===== config.mk =====
export PLATFORM = ihp-sg13g2
export DESIGN_NAME = sram_march_bist_flat
export DESIGN_NICKNAME = d
export VERILOG_FILES = /design/src/rtl/mem_test_pkg.sv /design/src/rtl/sram_march_bist_if.sv /design/src/rtl/bist_compare_pipe.sv /design/src/rtl/sram_march_bist.sv /design/src/flat_wrapper.sv
export SDC_FILE = /design/constraint.sdc
export NUM_CORES = 1
export LEC_CHECK = 0
export BUFFER_PORTS_ARGS = -buffer_cell sg13g2_buf_4
export CAP_MARGIN = 20
export CORE_MARGIN = 25
export CORE_UTILIZATION = 35
export CTS_BUF_LIST = sg13g2_buf_4 sg13g2_buf_8
export CTS_CLUSTER_SIZE = 4
export DETAILED_ROUTE_END_ITERATION = 6
export GPL_TIMING_DRIVEN = 0
export PLACE_DENSITY_LB_ADDON = 0.12
export SYNTH_ARGS = -nofsm -noshare
export SYNTH_HDL_FRONTEND = slang
export SYNTH_SLANG_ARGS = --single-unit
export TNS_END_PERCENT = 30

===== constraint.sdc =====
create_clock -name clk -period 3.15 [get_ports clk]
set_input_delay 0.1575 -clock clk [delete_from_list [all_inputs] [get_ports clk]]
set_output_delay 0.1575 -clock clk [all_outputs]
set_load 0.005 [all_outputs]

===== src/rtl/mem_test_pkg.sv =====
// Shared types and March C- element tables for the SRAM BIST controller.
package mem_test_pkg;

  typedef enum logic [3:0] {
    IDLE  = 4'd0,
    M0    = 4'd1,
    M1    = 4'd2,
    M2    = 4'd3,
    M3    = 4'd4,
    M4    = 4'd5,
    M5    = 4'd6,
    DRAIN = 4'd7,
    DONE  = 4'd8
  } bist_state_t;

  localparam int DATA_W_DEF = 8;
  localparam logic [DATA_W_DEF-1:0] D0 = {DATA_W_DEF{1'b0}};
  localparam logic [DATA_W_DEF-1:0] D1 = {DATA_W_DEF{1'b1}};

  // Backgrounds are stored as one bit and replicated to the word width at use.
  typedef struct packed {
    logic has_read;
    logic has_write;
    logic read_bg;
    logic write_bg;
  } elem_op_t;

  function automatic logic elem_down(input logic [2:0] e);
    return (e == 3'd3) || (e == 3'd4);
  endfunction

  function automatic elem_op_t elem_op(input logic [2:0] e);
    case (e)
      3'd0:    return elem_op_t'(4'b0100);
      3'd1:    return elem_op_t'(4'b1101);
      3'd2:    return elem_op_t'(4'b1110);
      3'd3:    return elem_op_t'(4'b1101);
      3'd4:    return elem_op_t'(4'b1110);
      3'd5:    return elem_op_t'(4'b1000);
      default: return elem_op_t'(4'b0000);
    endcase
  endfunction

endpackage


===== src/rtl/sram_march_bist_if.sv =====
// SRAM-side port of the BIST controller; master drives the macro, slave is the macro.
interface sram_march_bist_if #(
  parameter int ADDR_W = 10,
  parameter int DATA_W = 8
);
  logic              sram_we;
  logic [ADDR_W-1:0] sram_address;
  logic [DATA_W-1:0] sram_data_in;
  logic [DATA_W-1:0] sram_data_out;

  modport master (output sram_we, sram_address, sram_data_in, input sram_data_out);
  modport slave  (input sram_we, sram_address, sram_data_in, output sram_data_out);
endinterface


===== src/rtl/bist_compare_pipe.sv =====
// Read-data delay line aligned to the SRAM latency, comparator, saturating error
// counter and sticky first-failure capture.
module bist_compare_pipe #(
  parameter int ADDR_W       = 10,
  parameter int DATA_W       = 8,
  parameter int READ_LATENCY = 1
) (
  input  logic              clk,
  input  logic              rst,
  input  logic              clr_i,
  input  logic              push_i,
  input  logic [ADDR_W-1:0] addr_i,
  input  logic [DATA_W-1:0] exp_i,
  input  logic [DATA_W-1:0] rd_data_i,
  output logic              miss_o,
  output logic [7:0]        err_count_o,
  output logic [ADDR_W-1:0] fail_addr_o,
  output logic [DATA_W-1:0] fail_exp_o,
  output logic [DATA_W-1:0] fail_act_o
);
  localparam int LAST = READ_LATENCY - 1;

  logic [READ_LATENCY-1:0]             vld_q;
  logic [READ_LATENCY-1:0][ADDR_W-1:0] addr_q;
  logic [READ_LATENCY-1:0][DATA_W-1:0] exp_q;
  logic [7:0]                          err_q;
  logic [ADDR_W-1:0]                   faddr_q;
  logic [DATA_W-1:0]                   fexp_q;
  logic [DATA_W-1:0]                   fact_q;

  assign miss_o = vld_q[LAST] && (rd_data_i != exp_q[LAST]);

  always_ff @(posedge clk or posedge rst) begin
    if (rst) begin
      vld_q   <= '0;
      addr_q  <= '0;
      exp_q   <= '0;
      err_q   <= '0;
      faddr_q <= '0;
      fexp_q  <= '0;
      fact_q  <= '0;
    end else if (clr_i) begin
      vld_q   <= '0;
      err_q   <= '0;
      faddr_q <= '0;
      fexp_q  <= '0;
      fact_q  <= '0;
    end else begin
      vld_q[0]  <= push_i;
      addr_q[0] <= addr_i;
      exp_q[0]  <= exp_i;
      for (int i = 1; i < READ_LATENCY; i++) begin
        vld_q[i]  <= vld_q[i-1];
        addr_q[i] <= addr_q[i-1];
        exp_q[i]  <= exp_q[i-1];
      end
      if (miss_o) begin
        if (err_q != 8'hFF) err_q <= err_q + 8'd1;
        if (err_q == 8'd0) begin
          faddr_q <= addr_q[LAST];
          fexp_q  <= exp_q[LAST];
          fact_q  <= rd_data_i;
        end
      end
    end
  end

  assign err_count_o = err_q;
  assign fail_addr_o = faddr_q;
  assign fail_exp_o  = fexp_q;
  assign fail_act_o  = fact_q;

endmodule


===== src/rtl/sram_march_bist.sv =====
// March C- BIST controller: element sequencer and address generator; compares
// are retired READ_LATENCY cycles later by bist_compare_pipe.
//   state | meaning
//   IDLE  | waiting for start, SRAM released
//   M0-M5 | March elements (M3/M4 descending, M1-M4 read+write per address)
//   DRAIN | waiting for the last reads to retire
//   DONE  | result held until the next start
module sram_march_bist
  import mem_test_pkg::*;
#(
  parameter int ADDR_W       = 10,
  parameter int DATA_W       = 8,
  parameter int READ_LATENCY = 1
) (
  input  logic              clk,
  input  logic              reset,
  input  logic              start,
  output logic              busy,
  output logic              done,
  output logic              pass,
  output logic [ADDR_W-1:0] fail_addr,
  output logic [DATA_W-1:0] fail_expected,
  output logic [DATA_W-1:0] fail_actual,
  output logic [7:0]        err_count,
  sram_march_bist_if.master sram
);
  bist_state_t       state_q, state_d;
  logic [ADDR_W-1:0] addr_q, addr_d;
  logic              we_q, we_d;
  logic [DATA_W-1:0] din_q, din_d;
  logic [1:0]        drain_q, drain_d;
  logic              pass_q, pass_d;
  logic              clr, push, miss, last;
  logic [2:0]        elem, nelem;
  elem_op_t          op, nop;

  assign elem  = 3'(state_q - 4'd1);
  assign nelem = elem + 3'd1;
  assign op    = elem_op(elem);
  assign nop   = elem_op(nelem);
  assign last  = elem_down(elem) ? (addr_q == '0) : (addr_q == '1);

  always_comb begin
    state_d = state_q;
    addr_d  = addr_q;
    we_d    = 1'b0;
    din_d   = '0;
    drain_d = drain_q;
    pass_d  = pass_q;
    clr     = 1'b0;
    push    = 1'b0;
    case (state_q)
      IDLE, DONE: begin
        if (start) begin
          state_d = M0;
          addr_d  = '0;
          we_d    = 1'b1;
          pass_d  = 1'b0;
          clr     = 1'b1;
        end
      end
      M0, M1, M2, M3, M4, M5: begin
        push = op.has_read && !we_q;
        if (op.has_read && op.has_write && !we_q) begin
          we_d  = 1'b1;
          din_d = {DATA_W{op.write_bg}};
        end else if (!last) begin
          addr_d = elem_down(elem) ? addr_q - 1'b1 : addr_q + 1'b1;
          we_d   = !op.has_read;
          din_d  = op.has_read ? '0 : {DATA_W{op.write_bg}};
        end else if (state_q == M5) begin
          state_d = DRAIN;
          drain_d = 2'(READ_LATENCY - 1);
        end else begin
          // Next element starts on the very next cycle from its own end of the array.
          state_d = bist_state_t'(state_q + 4'd1);
          addr_d  = {ADDR_W{elem_down(nelem)}};
          we_d    = !nop.has_read;
          din_d   = nop.has_read ? '0 : {DATA_W{nop.write_bg}};
        end
      end
      DRAIN: begin
        if (drain_q == 2'd0) begin
          state_d = DONE;
          pass_d  = (err_count == 8'd0) && !miss;
        end else begin
          drain_d = drain_q - 2'd1;
        end
      end
      default: state_d = IDLE;
    endcase
  end

  always_ff @(posedge clk or posedge reset) begin
    if (reset) begin
      state_q <= IDLE;
      addr_q  <= '0;
      we_q    <= 1'b0;
      din_q   <= '0;
      drain_q <= '0;
      pass_q  <= 1'b0;
    end else begin
      state_q <= state_d;
      addr_q  <= addr_d;
      we_q    <= we_d;
      din_q   <= din_d;
      drain_q <= drain_d;
      pass_q  <= pass_d;
    end
  end

  bist_compare_pipe #(
    .ADDR_W      (ADDR_W),
    .DATA_W      (DATA_W),
    .READ_LATENCY(READ_LATENCY)
  ) u_cmp (
    .clk        (clk),
    .rst        (reset),
    .clr_i      (clr),
    .push_i     (push),
    .addr_i     (addr_q),
    .exp_i      ({DATA_W{op.read_bg}}),
    .rd_data_i  (sram.sram_data_out),
    .miss_o     (miss),
    .err_count_o(err_count),
    .fail_addr_o(fail_addr),
    .fail_exp_o (fail_expected),
    .fail_act_o (fail_actual)
  );

  assign busy              = (state_q != IDLE) && (state_q != DONE);
  assign done              = (state_q == DONE);
  assign pass              = pass_q;
  assign sram.sram_we      = we_q;
  assign sram.sram_address = addr_q;
  assign sram.sram_data_in = din_q;

endmodule


===== src/flat_wrapper.sv =====
// flat-port wrapper written by rule: the top's interface ports become plain ports
module sram_march_bist_flat import mem_test_pkg::*;
#(
  parameter int ADDR_W       = 10,
  parameter int DATA_W       = 8,
  parameter int READ_LATENCY = 1
)
  (clk, reset, start, busy, done, pass, fail_addr, fail_expected, fail_actual, err_count, sram_sram_we, sram_sram_address, sram_sram_data_in, sram_sram_data_out);
  sram_march_bist_if #(.ADDR_W(ADDR_W), .DATA_W(DATA_W)) sram_i ();
  input  logic clk;
  input  logic reset;
  input  logic start;
  output logic busy;
  output logic done;
  output logic pass;
  output logic [ADDR_W-1:0] fail_addr;
  output logic [DATA_W-1:0] fail_expected;
  output logic [DATA_W-1:0] fail_actual;
  output logic [7:0] err_count;
  output wire logic [$bits(sram_i.sram_we)-1:0] sram_sram_we;
  output wire logic [$bits(sram_i.sram_address)-1:0] sram_sram_address;
  output wire logic [$bits(sram_i.sram_data_in)-1:0] sram_sram_data_in;
  input wire logic [$bits(sram_i.sram_data_out)-1:0] sram_sram_data_out;
  assign sram_sram_we = sram_i.sram_we;
  assign sram_sram_address = sram_i.sram_address;
  assign sram_sram_data_in = sram_i.sram_data_in;
  assign sram_i.sram_data_out = sram_sram_data_out;
  sram_march_bist #(.ADDR_W(ADDR_W), .DATA_W(DATA_W), .READ_LATENCY(READ_LATENCY)) u_core (.clk(clk), .reset(reset), .start(start), .busy(busy), .done(done), .pass(pass), .fail_addr(fail_addr), .fail_expected(fail_expected), .fail_actual(fail_actual), .err_count(err_count), .sram(sram_i));
endmodule

Yosys cells after proc, flatten, opt, wreduce, memory -nomap -nowiden:

Cells that the tools add are included.

* flip-flop bits (word level): 72
* input bits: 11
* output and inout port bits: 56
* word-level logic and storage cells: 135

* $add $sub $neg: 7
* equality and inequality tests: 29
* multiplexer cells: 49
* reductions and logical operators: 37

Operators with widths (number)
* 2-to-1 mux 8 bit: 15
* 2-to-1 mux 10 bit: 8
* one-hot mux 4 bit (4 select lines): 2
* 2-to-1 mux 4 bit: 5
* one-hot mux 10 bit (2 select lines): 1
* equality test 4 x 3 -> 1 bit (second input constant): 4
* equality test 3 x 2 -> 1 bit (second input constant): 4
* equality test 3 bit (second input constant): 4
* one-hot mux 4 bit (3 select lines): 1
* nonzero test 2 bit: 6
* adder 10 x 1 -> 10 bit (second input constant): 1
* equality test 10 bit (second input constant): 1
* logical NOT 10 bit: 1
* 2-to-1 mux 1 bit: 10
* OR reduction 2 bit: 5
* subtractor 10 x 1 -> 10 bit (second input constant): 1
* adder 8 x 1 -> 8 bit (second input constant): 1
* equality test 4 x 2 -> 1 bit (second input constant): 2
* logical NOT 8 bit: 1
* 2-to-1 mux 2 bit: 4
* != test 8 bit: 1
* != test 8 bit (second input constant): 1
* AND reduction 4 bit: 2
* equality test 3 x 1 -> 1 bit (second input constant): 2
* 23 further kinds: 39

Longest topological paths before layout:

Gate-level depths: netlist of run 1.

* depth in word-level cells: 10
* mapped depth: 8
* mapped depth without buffers: 7

Modules after synthesis:

From an unflattened synthesis of run 1, not the netlist that was laid out.

* cell total of the unflattened synthesis: 384
* area total of the unflattened synthesis: 6870.8 sq um

Modules (own cells, without submodules)
* bist_compare_pipe: instances 1, cells each 215, area an instance 4507.0 sq um, sequential area each 2596.4 sq um
* sram_march_bist: instances 1, cells each 169, area an instance 2363.8 sq um, sequential area each 930.8 sq um

Worst setup path before layout of run 1:

OpenSTA, ideal clock, no wires.

* path type: register -> register
* start point: register u_core.addr_q[0] (netlist: u_core.sram.sram_address[0])
* end point: register u_core.addr_q[9] (netlist: u_core.sram.sram_address[9])
* setup time: 0.127 ns
* data arrival time: 1.109 ns
* required time: 3.023 ns
* path slack: 1.914 ns
* cell stages (with the launch flop): 9
* path buffers: 2
* period minus slack after synthesis: 1.236 ns
* path through: dfrbpq_1 -> and2_1 -> and4_1 -> buf_4 -> a22oi_1 -> or3_1 -> and2_1 -> buf_4 -> a22oi_1

* word-level cells in the longest chain between the ends: 5
* elaborated cells between the ends (all ways): 11
* classes of those cells: 2 x add/sub; 2 x eq/ne; 5 x mux; 2 x reduce/logical

Ends and longest elaborated chain
* from (decl): line sram_march_bist.sv:28 `logic [ADDR_W-1:0] addr_q, addr_d;`
* from (signal assigned): line sram_march_bist.sv:104 `addr_q <= addr_d;`
* adder 10 x 1 -> 10 bit (tied with other cells): line sram_march_bist.sv:68 `addr_d = elem_down(elem) ? addr_q - 1'b1 : addr_q + 1'b1;`
* 2-to-1 mux 10 bit / 2-to-1 mux 1 bit (equally long branches): line sram_march_bist.sv:68, sram_march_bist.sv:41
* 2-to-1 mux 10 bit: line sram_march_bist.sv:67 `end else if (!last) begin`
* 2-to-1 mux 10 bit: line sram_march_bist.sv:64 `if (op.has_read && op.has_write && !we_q) begin`
* one-hot mux 10 bit (2 select lines): line sram_march_bist.sv:52 `case (state_q)`

Parallel ways exist; a longest one is shown, timed or not. The select of a mux whose other input is x is not followed.
A chain may end at the register's enable or synchronous reset.

Worst setup path in the final report of run 1:

* start point: input sram_sram_data_out[3]
* end point: register u_core.u_cmp.fact_q[0] (netlist: u_core.u_cmp.fail_act_o[0])

* word-level cells in the longest chain between the ends: 4

Ends and longest elaborated chain
* from (decl): line flat_wrapper.sv:23 `input wire logic [$bits(sram_i.sram_data_out)-1:0] sram_sram_data_out;`
* != test 8 bit: line bist_compare_pipe.sv:31 `assign miss_o = vld_q[LAST] && (rd_data_i != exp_q[LAST]);`
* logical AND 1 bit: line bist_compare_pipe.sv:31
* nonzero test 2 bit (no source line)
* AND reduction 2 bit (no source line)
* to (signal assigned): line bist_compare_pipe.sv:62 `fact_q <= rd_data_i;`
* to (decl): line bist_compare_pipe.sv:29 `logic [DATA_W-1:0] fact_q;`

No other way between the ends.

==> impl_metrics.env, run 1 <==
export IMPL_htreeDepth=4
export IMPL_regToRegStartpoint="u_core.state_q[2]"
export IMPL_fanout_violations=1
export IMPL_placed_area_mm2=0.00666
export IMPL_viasPerCell=5.98
export IMPL_dieArea_mm2=0.0308
export IMPL_layout_nets=469
export IMPL_grt_use_total=0.0554
export IMPL_synth_top_area_frac=0.516
export IMPL_avgSynthCellArea_um2=16.3
export IMPL_failed_checks="fanout limit"
export IMPL_ir_drop_mv=7.97
export IMPL_clockRootBuffer="buf_4"
export IMPL_yosysSeqAreaShare=0.516
export IMPL_antenna_cells=0
export IMPL_startpoint="sram_sram_data_out[3]"
export IMPL_cp_max_fo=8
export IMPL_hp_class="in2async"
export IMPL_clk_latency_ns=0.33
export IMPL_regToRegSetupSlack_ns=1.47
export IMPL_grt_pass1_vias=2805
export IMPL_finalWirelength_um=12300
export IMPL_antenna_found_initial=0
export IMPL_fin_setup_tns_ns=0
export IMPL_start_kind="input port"
export IMPL_place_gp_congestion=0.543
export IMPL_coreArea_mm2=0.0151
export IMPL_maxSlewHeadroom=0.846
export IMPL_yosysTopAreaCell="dfrbpq_1"
export IMPL_start_util=0.365
export IMPL_grt_max_degree=17
export IMPL_report_final_slew_viol_count=0
export IMPL_final_util=0.479
export IMPL_fmax_mhz=558
export IMPL_crit_reg2reg_capture="u_core.sram.sram_address[5]"
export IMPL_yosysMostFrequentCell="nand2_1"
export IMPL_drtIter0Drc=108
export IMPL_synth_area_mm2=0.00551
export IMPL_overflow=0
export IMPL_rsz0062_at_grt="no"
export IMPL_clock_sinks=58
export IMPL_ys_ff_latch=58
export IMPL_yosysWarnings=1
export IMPL_min_period_over_period=0.569
export IMPL_grt_pass1_wl_um=19100
export IMPL_ios=67
export IMPL_synth_cell_types=34
export IMPL_port_buffers=66
export IMPL_cp_end_kind="register"
export IMPL_clkTransAtPathRegs_ns=0.03
export IMPL_layout_drive_gt1_share=0.219
export IMPL_synthTopCellsByCount="nand2_1 (61), dfrbpq_1 (58), a21oi_1 (38)"
export IMPL_taps=0
export IMPL_synth_area_top_cells="dfrbpq_1 (52%), nand2_1 (8.0%), a21oi_1 (6.3%), a21o_1 (3.0%), buf_1 (2.9%)"
export IMPL_clock_skew_ns=0.00445
export IMPL_hpwl_um=9440
export IMPL_vias=2761
export IMPL_critPathArrivalTime_ns=1.99
export IMPL_powerDensity_mw_per_mm2=448
export IMPL_critical_path_class="in2reg"
export IMPL_tightest_slew_ns=0.386
export IMPL_synth_fp_nets=348
export IMPL_wire_per_inst_um=26.6
export IMPL_outcome="finished with violations"
export IMPL_period_needed_ns=1.79
export IMPL_hold_viol_final=0
export IMPL_dr_pass1_iters=4
export IMPL_drc=0
export IMPL_cts_buffers=17
export IMPL_final_area_mm2=0.00723
export IMPL_clockBufferDepth=2
export IMPL_chipHeight_um=175
export IMPL_setup_viol=0
export IMPL_syn_to_final_growth_pct=31.3
export IMPL_reg2reg_depth=11
export IMPL_postSynthCellCount=337
export IMPL_ys_flop_type="dfrbpq_1"
export IMPL_die_x_um=175
export IMPL_maxCapViolCount=0
export IMPL_ant_nets=0
export IMPL_placementRows=32
export IMPL_p_leak_nw=539
export IMPL_cts_tree="done"
export IMPL_cp_required_ns=3.35
## sequential cells by signal, indices dropped and copies added (netlist names), 2 cells and up
register,flops
u_core.u_cmp.addr_q,10
u_core.u_cmp.fail_act_o,8
u_core.u_cmp.fail_addr_o,10
u_core.sram.sram_address,10
u_core.state_q,4
u_core.drain_q,2
u_core.u_cmp.err_count_o,8
## how the worst max path moves through the flow
stage | slack, ns | cells past startpoint | to
3_3_place_gp | 1.25 | 2 | u_core.sram.sram_address[6]
2_1_floorplan | 1.77 | 1 | u_core.drain_q[0]
6_report | 1.36 | 12 | u_core.u_cmp.fail_act_o[0]
3_5_place_dp | 1.40 | 11 | u_core.u_cmp.fail_act_o[0]
5_1_grt | 1.25 | 12 | u_core.u_cmp.fail_act_o[4]
4_1_cts | 1.36 | 12 | u_core.u_cmp.fail_act_o[2]
## cell type report
type | count | area, um^2
plain buffers | 31 | 278
clock buffers | 17 | 392
clock inverters | 6 | 32.7
fillers | 886 | 7860
inverters | 12 | 65.3
multi-input cells | 236 | 2320
flip-flops and latches | 58 | 2840
repair buffers | 102 | 1300
## per-layer routing
metal   track usage  wire length, um  vias to the layer above
Metal1            -                -                     1449
Metal5            0                0                        -
Metal3       0.0891             5690                       25
Metal2        0.138             6490                     1287
Metal4            0              118                        0
## kinds of logic after synthesis
group                  synth area share
AO/OA/AOI/OAI                     0.143
XOR/XNOR                         0.0211
buffers and inverters            0.0623
flip-flops                        0.516
multiplexers                     0.0198
AND/OR/NAND/NOR                   0.238
## placed cells by master (no fill, tap or decap), types with 9 or more instances in the layout
master          n
nor2_1         18
nor3_1         10
a22oi_1         9
o21ai_1        15
dfrbpq_1       58
nand2_1        61
inv_1          18
dlygate4sd3_1   9
buf_8          17
buf_4          71
a21o_1         13
nand3_1        10
a21oi_1        38
buf_1          49
## where the power goes
part	total, mW	internal [mW]	switching [mW]
Sequential	1.48	1.35	0.133
Clock	0.612	0.388	0.224
Combinational	1.15	0.575	0.576
Total	3.24	2.31	0.934
## per-stage QoR
step | cells | setup WS (ns) | power (mW) | hold WS [ns]
after global routing | 462 | 1.25 | 3.44 | 0.239
final | 462 | 1.36 | 3.24 | 0.233
after global placement | 403 | 1.25 | 2.58 | 0.276
after detailed placement | 430 | 1.40 | 2.65 | 0.278
after CTS | 461 | 1.36 | 3.27 | 0.00493
after floorplan | 337 | 1.77 | 2.10 | 0.239
## what timing repair did
item | in CTS | in global routing
gates resized for setup | 0 | 0
endpoints found under the hold margin | 8 | 1
setup buffers | 0 | 0
hold buffers | 8 | 1
setup endpoints to repair | 0 | 0
## critical path, stage by stage
cell           delay (ns)
dlygate4sd3_1        0.37
buf_4                0.08
or4_1                0.21
nor4_2               0.16
or3_1                0.17
or2_1                0.10
buf_2                0.09
buf_1                0.20
buf_8                0.13
buf_1                0.15
nand2_1              0.09
a21oi_1              0.08
Note: power is estimated with default switching activity, not from simulation.
==> run 2: changes to the inputs <==
==> constraint.sdc (replaced) <==
create_clock -name clk -period 1.5 [get_ports clk]
set_input_delay 0.075 -clock clk [delete_from_list [all_inputs] [get_ports clk]]
set_output_delay 0.075 -clock clk [all_outputs]
set_load 0.005 [all_outputs]
==> run 2 against run 1 <==
Effect of this change: the run still ends with fanout limit unresolved; worst hold slack lost 0.084 ns; clock skew is essentially flat; count of clock-buffer cells in the layout is the same; via count grew 2.4%; cell count grew 3.7%; total power grew 120%; routed wire length grew 3.3%; first-iteration DRC count grew 4.6%; utilization grew 1.6 points; clock power grew 110%; sequential power grew 110%; largest cell class unchanged; largest power group unchanged.
==> impl_metrics.env, run 2 (synthesis results as in run 1) <==
export IMPL_antenna_cells=0
export IMPL_start_util=0.365
export IMPL_placementRows=32
export IMPL_hold_viol_final=0
export IMPL_viasPerCell=5.90
export IMPL_fanout_violations=1
export IMPL_dieArea_mm2=0.0308
export IMPL_period_needed_ns=1.42
export IMPL_clockRootBuffer="buf_4"
export IMPL_maxSlewHeadroom=0.881
export IMPL_layout_drive_gt1_share=0.271
export IMPL_maxCapViolCount=0
export IMPL_clock_sinks=58
export IMPL_syn_to_final_growth_pct=35.8
export IMPL_clock_skew_ns=0.00439
export IMPL_coreArea_mm2=0.0151
export IMPL_chipHeight_um=175
export IMPL_layout_nets=486
export IMPL_worst_hold_slack_ns=0.149
export IMPL_ios=67
export IMPL_min_period_over_period=0.945
export IMPL_wire_per_inst_um=26.5
export IMPL_clockBufferDepth=2
export IMPL_vias=2828
export IMPL_dp_cells=430
export IMPL_place_gp_congestion=0.543
export IMPL_final_common_cell="buf_4"
export IMPL_grt_pass1_vias=2841
export IMPL_cp_max_fo=8
export IMPL_fillers=876
export IMPL_powerDensity_mw_per_mm2=952
export IMPL_fmax_mhz=706
export IMPL_dr_pass1_iters=4
export IMPL_cts_tree="done"
export IMPL_critical_path_class="in2reg"
export IMPL_layout_common_cells="buf_4 (73), nand2_1 (60), dfrbpq_1 (54), buf_1 (48), a21oi_1 (35)"
export IMPL_critPathArrivalTime_ns=1.62
export IMPL_tightest_slew_ns=0.299
export IMPL_hp_class="in2async"
export IMPL_ant_nets=0
export IMPL_report_final_slew_viol_count=0
export IMPL_die_x_um=175
export IMPL_failed_checks="fanout limit"
export IMPL_grt_max_degree=17
export IMPL_grt_use_total=0.0565
export IMPL_overflow=0
export IMPL_finalWirelength_um=12700
export IMPL_final_util=0.495
export IMPL_drtIter0Drc=113
export IMPL_start_kind="input port"
export IMPL_htreeDepth=4
export IMPL_ir_drop_mv=16.8
export IMPL_grt_pass1_wl_um=19500
export IMPL_drc=0
export IMPL_outcome="finished with violations"
export IMPL_p_leak_nw=528
export IMPL_cp_end_kind="register"
export IMPL_antenna_found_initial=0
export IMPL_hpwl_um=9440
export IMPL_taps=0
export IMPL_port_buffers=66
export IMPL_clk_latency_ns=0.33
export IMPL_final_cells=479
export IMPL_clkTransAtPathRegs_ns=0.03
export IMPL_seq_area_mm2=0.00285
export IMPL_multi_input_area_mm2=0.00236
export IMPL_cts_buffers=17
export IMPL_setup_viol=0
export IMPL_cp_required_ns=1.70
run 2: cell types whose count changed in the layout (fill, tap and decap cells not counted), sizes merged:
cell | previous run | this run
buf | 141 | 158
run 2: through the flow:
step                worst slack [ns]  setup TNS (ns)  total power, mW  cell area [um^2]
finish                        0.0829               0             7.12              7480
global route                -0.00187        -0.00295             7.54              7480
CTS                          0.00204               0             6.98              7340
detailed placement            -0.193           -3.19             5.56              6660
global placement              -0.313          -17.44             5.42              6460
floorplan                      0.200               0             4.40              5510
run 2: area by class of cell:
cell class	count	area share
buffer	30	0.0354
clock buffer	17	0.0524
clock inverter	6	0.00437
inverter	12	0.00946
multi-input combinational	236	0.316
sequential	58	0.381
timing repair buffer	120	0.202
run 2: critical path, cell delays in order:
cell           delay (ns)
dlygate4sd3_1        0.37
buf_4                0.08
or3_1                0.15
nor4_2               0.13
or3_1                0.13
or2_1                0.08
buf_2                0.09
buf_2                0.14
buf_8                0.10
buf_2                0.11
nand2_1              0.07
a21oi_1              0.08
run 2: final timing paths:
kind                                                   from                          end  slack, ns  cells past startpoint
worst max-delay path                  sram_sram_data_out[5]   u_core.u_cmp.fail_act_o[0]       0.08                     12
worst min-delay path                                  reset  u_core.sram.sram_address[7]       0.15                      3
worst max register to register  u_core.sram.sram_address[4]  u_core.sram.sram_address[9]       0.08                     10
worst min register to register            u_core.drain_q[1]            u_core.drain_q[1]       0.29                      2
max in group asynchronous                             reset   u_core.u_cmp.fail_act_o[0]       0.71                      5
min in group clk                          u_core.drain_q[1]            u_core.drain_q[1]       0.29                      2
run 2: power breakdown:
group / switching, mW / internal, mW / total, mW
registers: 0.288 / 2.84 / 3.12
clock network: 0.471 / 0.814 / 1.29
logic: 1.30 / 1.41 / 2.71
run 2: what timing repair did:
action | in CTS | in global routing
resized for setup | 11 | 23
hold buffers | 9 | 0
endpoints found under the setup margin | 26 | 33
pin swaps | 4 | 10
setup buffers | 9 | 9
endpoints found under the hold margin | 10 | 0
run 2: per-layer routing:
layer,GRT usage,routed length (um),up-vias
Metal1,-,-,1485
Metal2,0.141,6700,1296
Metal3,0.0901,5750,47
Metal4,0,247,0
Metal5,0,0,-
==> run 3: changes to the inputs <==
--- a/config.mk
+++ b/config.mk
@@ -5,6 +5,7 @@
 export SDC_FILE = /design/constraint.sdc
 export NUM_CORES = 1
 export LEC_CHECK = 0
+export ABC_AREA = 1
 export BUFFER_PORTS_ARGS = -buffer_cell sg13g2_buf_4
 export CAP_MARGIN = 20
 export CORE_MARGIN = 25
==> run 3 against run 2 <==
Effect of this change: the run still ends with fanout limit unresolved; via count rose by 6.3%; clock power hardly changed; worst setup slack improved by 0.012 ns; largest cell class unchanged; fmax increased by 0.84%; critical path type is now reg2reg; synthesized area rose by 4.7%; design area grew 5.0%; synthesized cell count rose by 18%; non-clock buffer count up 6; critical path depth grew 4; combinational power rose by 37%; highest routed layer is now Metal5; cell count rose by 16%; count of clock-buffer cells in the layout unchanged.
==> impl_metrics.env, run 3 <==
export IMPL_layout_nets=561
export IMPL_period_needed_ns=1.41
export IMPL_setup_viol=0
export IMPL_drtIter0Drc=118
export IMPL_grt_max_degree=17
export IMPL_ios=67
export IMPL_ant_nets=0
export IMPL_hp_start="start"
export IMPL_regToRegStartpoint="u_core.state_q[1]"
export IMPL_fmax_mhz=712
export IMPL_viasPerCell=5.42
export IMPL_dieArea_mm2=0.0318
export IMPL_powerDensity_mw_per_mm2=1070
export IMPL_ys_ff_latch=58
export IMPL_finalWirelength_um=13100
export IMPL_postSynthCellCount=396
export IMPL_cts_buffers=17
export IMPL_cts_tree="done"
export IMPL_avgSynthCellArea_um2=14.6
export IMPL_reg2reg_depth=16
export IMPL_coreArea_mm2=0.0159
export IMPL_drc=0
export IMPL_crit_reg2reg_capture="u_core.drain_q[0]"
export IMPL_start_kind="register"
export IMPL_port_buffers=66
export IMPL_p_leak_nw=553
export IMPL_clock_skew_ns=0.00431
export IMPL_outcome="finished with violations"
export IMPL_synth_top_area_frac=0.493
export IMPL_report_final_slew_viol_count=0
export IMPL_place_gp_congestion=0.552
export IMPL_grt_pass1_vias=3100
export IMPL_hpwl_um=10200
export IMPL_yosysWarnings=1
export IMPL_final_cells=554
export IMPL_cp_required_ns=1.71
export IMPL_clk_latency_ns=0.33
export IMPL_dr_pass1_iters=4
export IMPL_switching_share=0.318
export IMPL_critPathArrivalTime_ns=1.62
export IMPL_clkPwrFrac=0.151
export IMPL_synth_fp_nets=407
export IMPL_rsz0062_at_grt="yes"
export IMPL_start_util=0.362
export IMPL_overflow=0
export IMPL_vias=3005
export IMPL_maxCapViolCount=0
export IMPL_final_common_cell="buf_4"
export IMPL_syn_to_final_growth_pct=36.2
export IMPL_taps=0
export IMPL_antenna_found_initial=0
export IMPL_antenna_cells=0
export IMPL_grt_use_total=0.0575
export IMPL_startpoint="u_core.state_q[1]"
export IMPL_fillers=974
export IMPL_final_area_mm2=0.00786
export IMPL_cp_max_fo=8
export IMPL_critical_path_class="reg2reg"
export IMPL_yosysTopAreaCell="dfrbpq_1"
export IMPL_pwr_share_comb=0.440
export IMPL_p_seq_frac=0.409
export IMPL_layout_drive_gt1_share=0.267
export IMPL_grt_pass1_wl_um=20300
export IMPL_yosysSeqAreaShare=0.493
export IMPL_clkTransAtPathRegs_ns=0.03
export IMPL_wire_per_inst_um=23.7
export IMPL_p_sw_mw=2.68
export IMPL_placed_area_mm2=0.00689
export IMPL_clockRootBuffer="buf_4"
export IMPL_synth_cell_types=29
export IMPL_synthTopCellsByCount="dfrbpq_1 (58), nand2_1 (58), inv_1 (53)"
export IMPL_failed_checks="fanout limit"
export IMPL_chipHeight_um=178
export IMPL_ys_flop_type="dfrbpq_1"
export IMPL_placementRows=33
export IMPL_regToRegSetupSlack_ns=0.09
export IMPL_maxSlewHeadroom=0.898
export IMPL_min_to="u_core.sram.sram_we"
export IMPL_clockBufferDepth=2
export IMPL_ir_drop_mv=10.3
export IMPL_fanout_violations=1
export IMPL_internal_power_mw=5.74
export IMPL_die_x_um=178
export IMPL_dp_cells=484
export IMPL_min_path_cells=3
export IMPL_layout_common_cells="buf_4 (71), buf_1 (64), nand2_1 (57), dfrbpq_1 (56), inv_1 (55)"
export IMPL_hold_viol_final=0
export IMPL_tightest_slew_ns=0.257
export IMPL_synth_area_top_cells="dfrbpq_1 (49%), o21ai_1 (7.7%), nand2_1 (7.3%), inv_1 (5.0%), nand3_1 (4.2%)"
export IMPL_synth_area_mm2=0.00577
export IMPL_htreeDepth=4
export IMPL_hp_class="in2reg"
export IMPL_min_period_over_period=0.937
export IMPL_cp_end_kind="register"
export IMPL_clock_sinks=58
-- run 3: per-stage QoR --
stage	setup slack (ns)	power, mW	hold slack, ns	util	TNS, ns
after global placement	-0.290	6.64	0.263	0.422	-16.35
after floorplan	0.200	5.34	0.185	-	0
after global routing	-0.0178	9.02	0.0183	0.493	-0.0178
after detailed placement	-0.386	6.76	0.261	0.432	-6.75
final	0.0948	8.42	0.0194	0.493	0
after CTS	0.000120	8.23	0.00299	0.476	0
-- run 3: cells by family after synthesis --
kind of cell | synth area share
compound gates | 0.133
xor+xnor | 0.0201
buf+inv | 0.0941
flops | 0.493
simple gates | 0.260
-- run 3: how the worst max path moves through the flow --
stage / endpoint / slack [ns] / cells past startpoint
after CTS: u_core.u_cmp.fail_act_o[1] / 0.0001 / 11
after floorplan: u_core.drain_q[0] / 0.20 / 1
final: u_core.drain_q[0] / 0.09 / 16
after detailed placement: u_core.sram.sram_address[9] / -0.39 / 14
after global routing: u_core.sram.sram_address[8] / -0.02 / 11
after global placement: u_core.state_q[2] / -0.29 / 2
-- run 3: worst max-delay path, stage by stage (launching register included) --
cell,delay [ns]
dfrbpq_2,0.20
inv_4,0.03
nand2_2,0.06
buf_8,0.08
buf_16,0.07
nand2_2,0.06
inv_2,0.03
nand4_1,0.09
o21ai_1,0.14
nand2_1,0.10
buf_1,0.09
buf_2,0.07
buf_1,0.06
buf_1,0.06
buf_1,0.06
nand3b_1,0.04
nand2_1,0.04
-- run 3: power groups by stage --
stage               registers, mW  logic (mW)  clock network, mW
floorplan                    3.40        1.94                  0
global placement             3.50        3.14                  0
detailed placement           3.48        3.28                  0
CTS                          3.46        3.47               1.30
global route                 3.53        4.12               1.36
finish                       3.45        3.70               1.27
-- run 3: area by class of cell --
| cell class | count | area (um^2) | area share |
|---|---|---|---|
| plain buffers | 21 | 189 | 0.0240 |
| clock buffers | 17 | 392 | 0.0499 |
| clock inverters | 6 | 32.7 | 0.00416 |
| inverters | 61 | 361 | 0.0460 |
| multi-input cells | 256 | 2390 | 0.305 |
| flip-flops and latches | 58 | 2840 | 0.362 |
| repair buffers | 135 | 1640 | 0.209 |
-- run 3: metal layers --
metal | part of all wire | vias to the layer above | wire [um] | GRT usage
Metal1 | - | 1644 | - | -
Metal2 | 0.53 | 1312 | 7000 | 0.144
Metal3 | 0.45 | 45 | 5930 | 0.0908
Metal4 | 0.013 | 4 | 177 | 0.00100
Metal5 | 0.00061 | - | 8 | 0
-- run 3: timing repair --
action / in CTS / in global routing
endpoints found under the hold margin: 8 / 0
pin swaps: 2 / 11
setup buffers: 12 / 29
hold buffers: 8 / 0
setup endpoints to repair: 42 / 27
gates resized for setup: 15 / 14
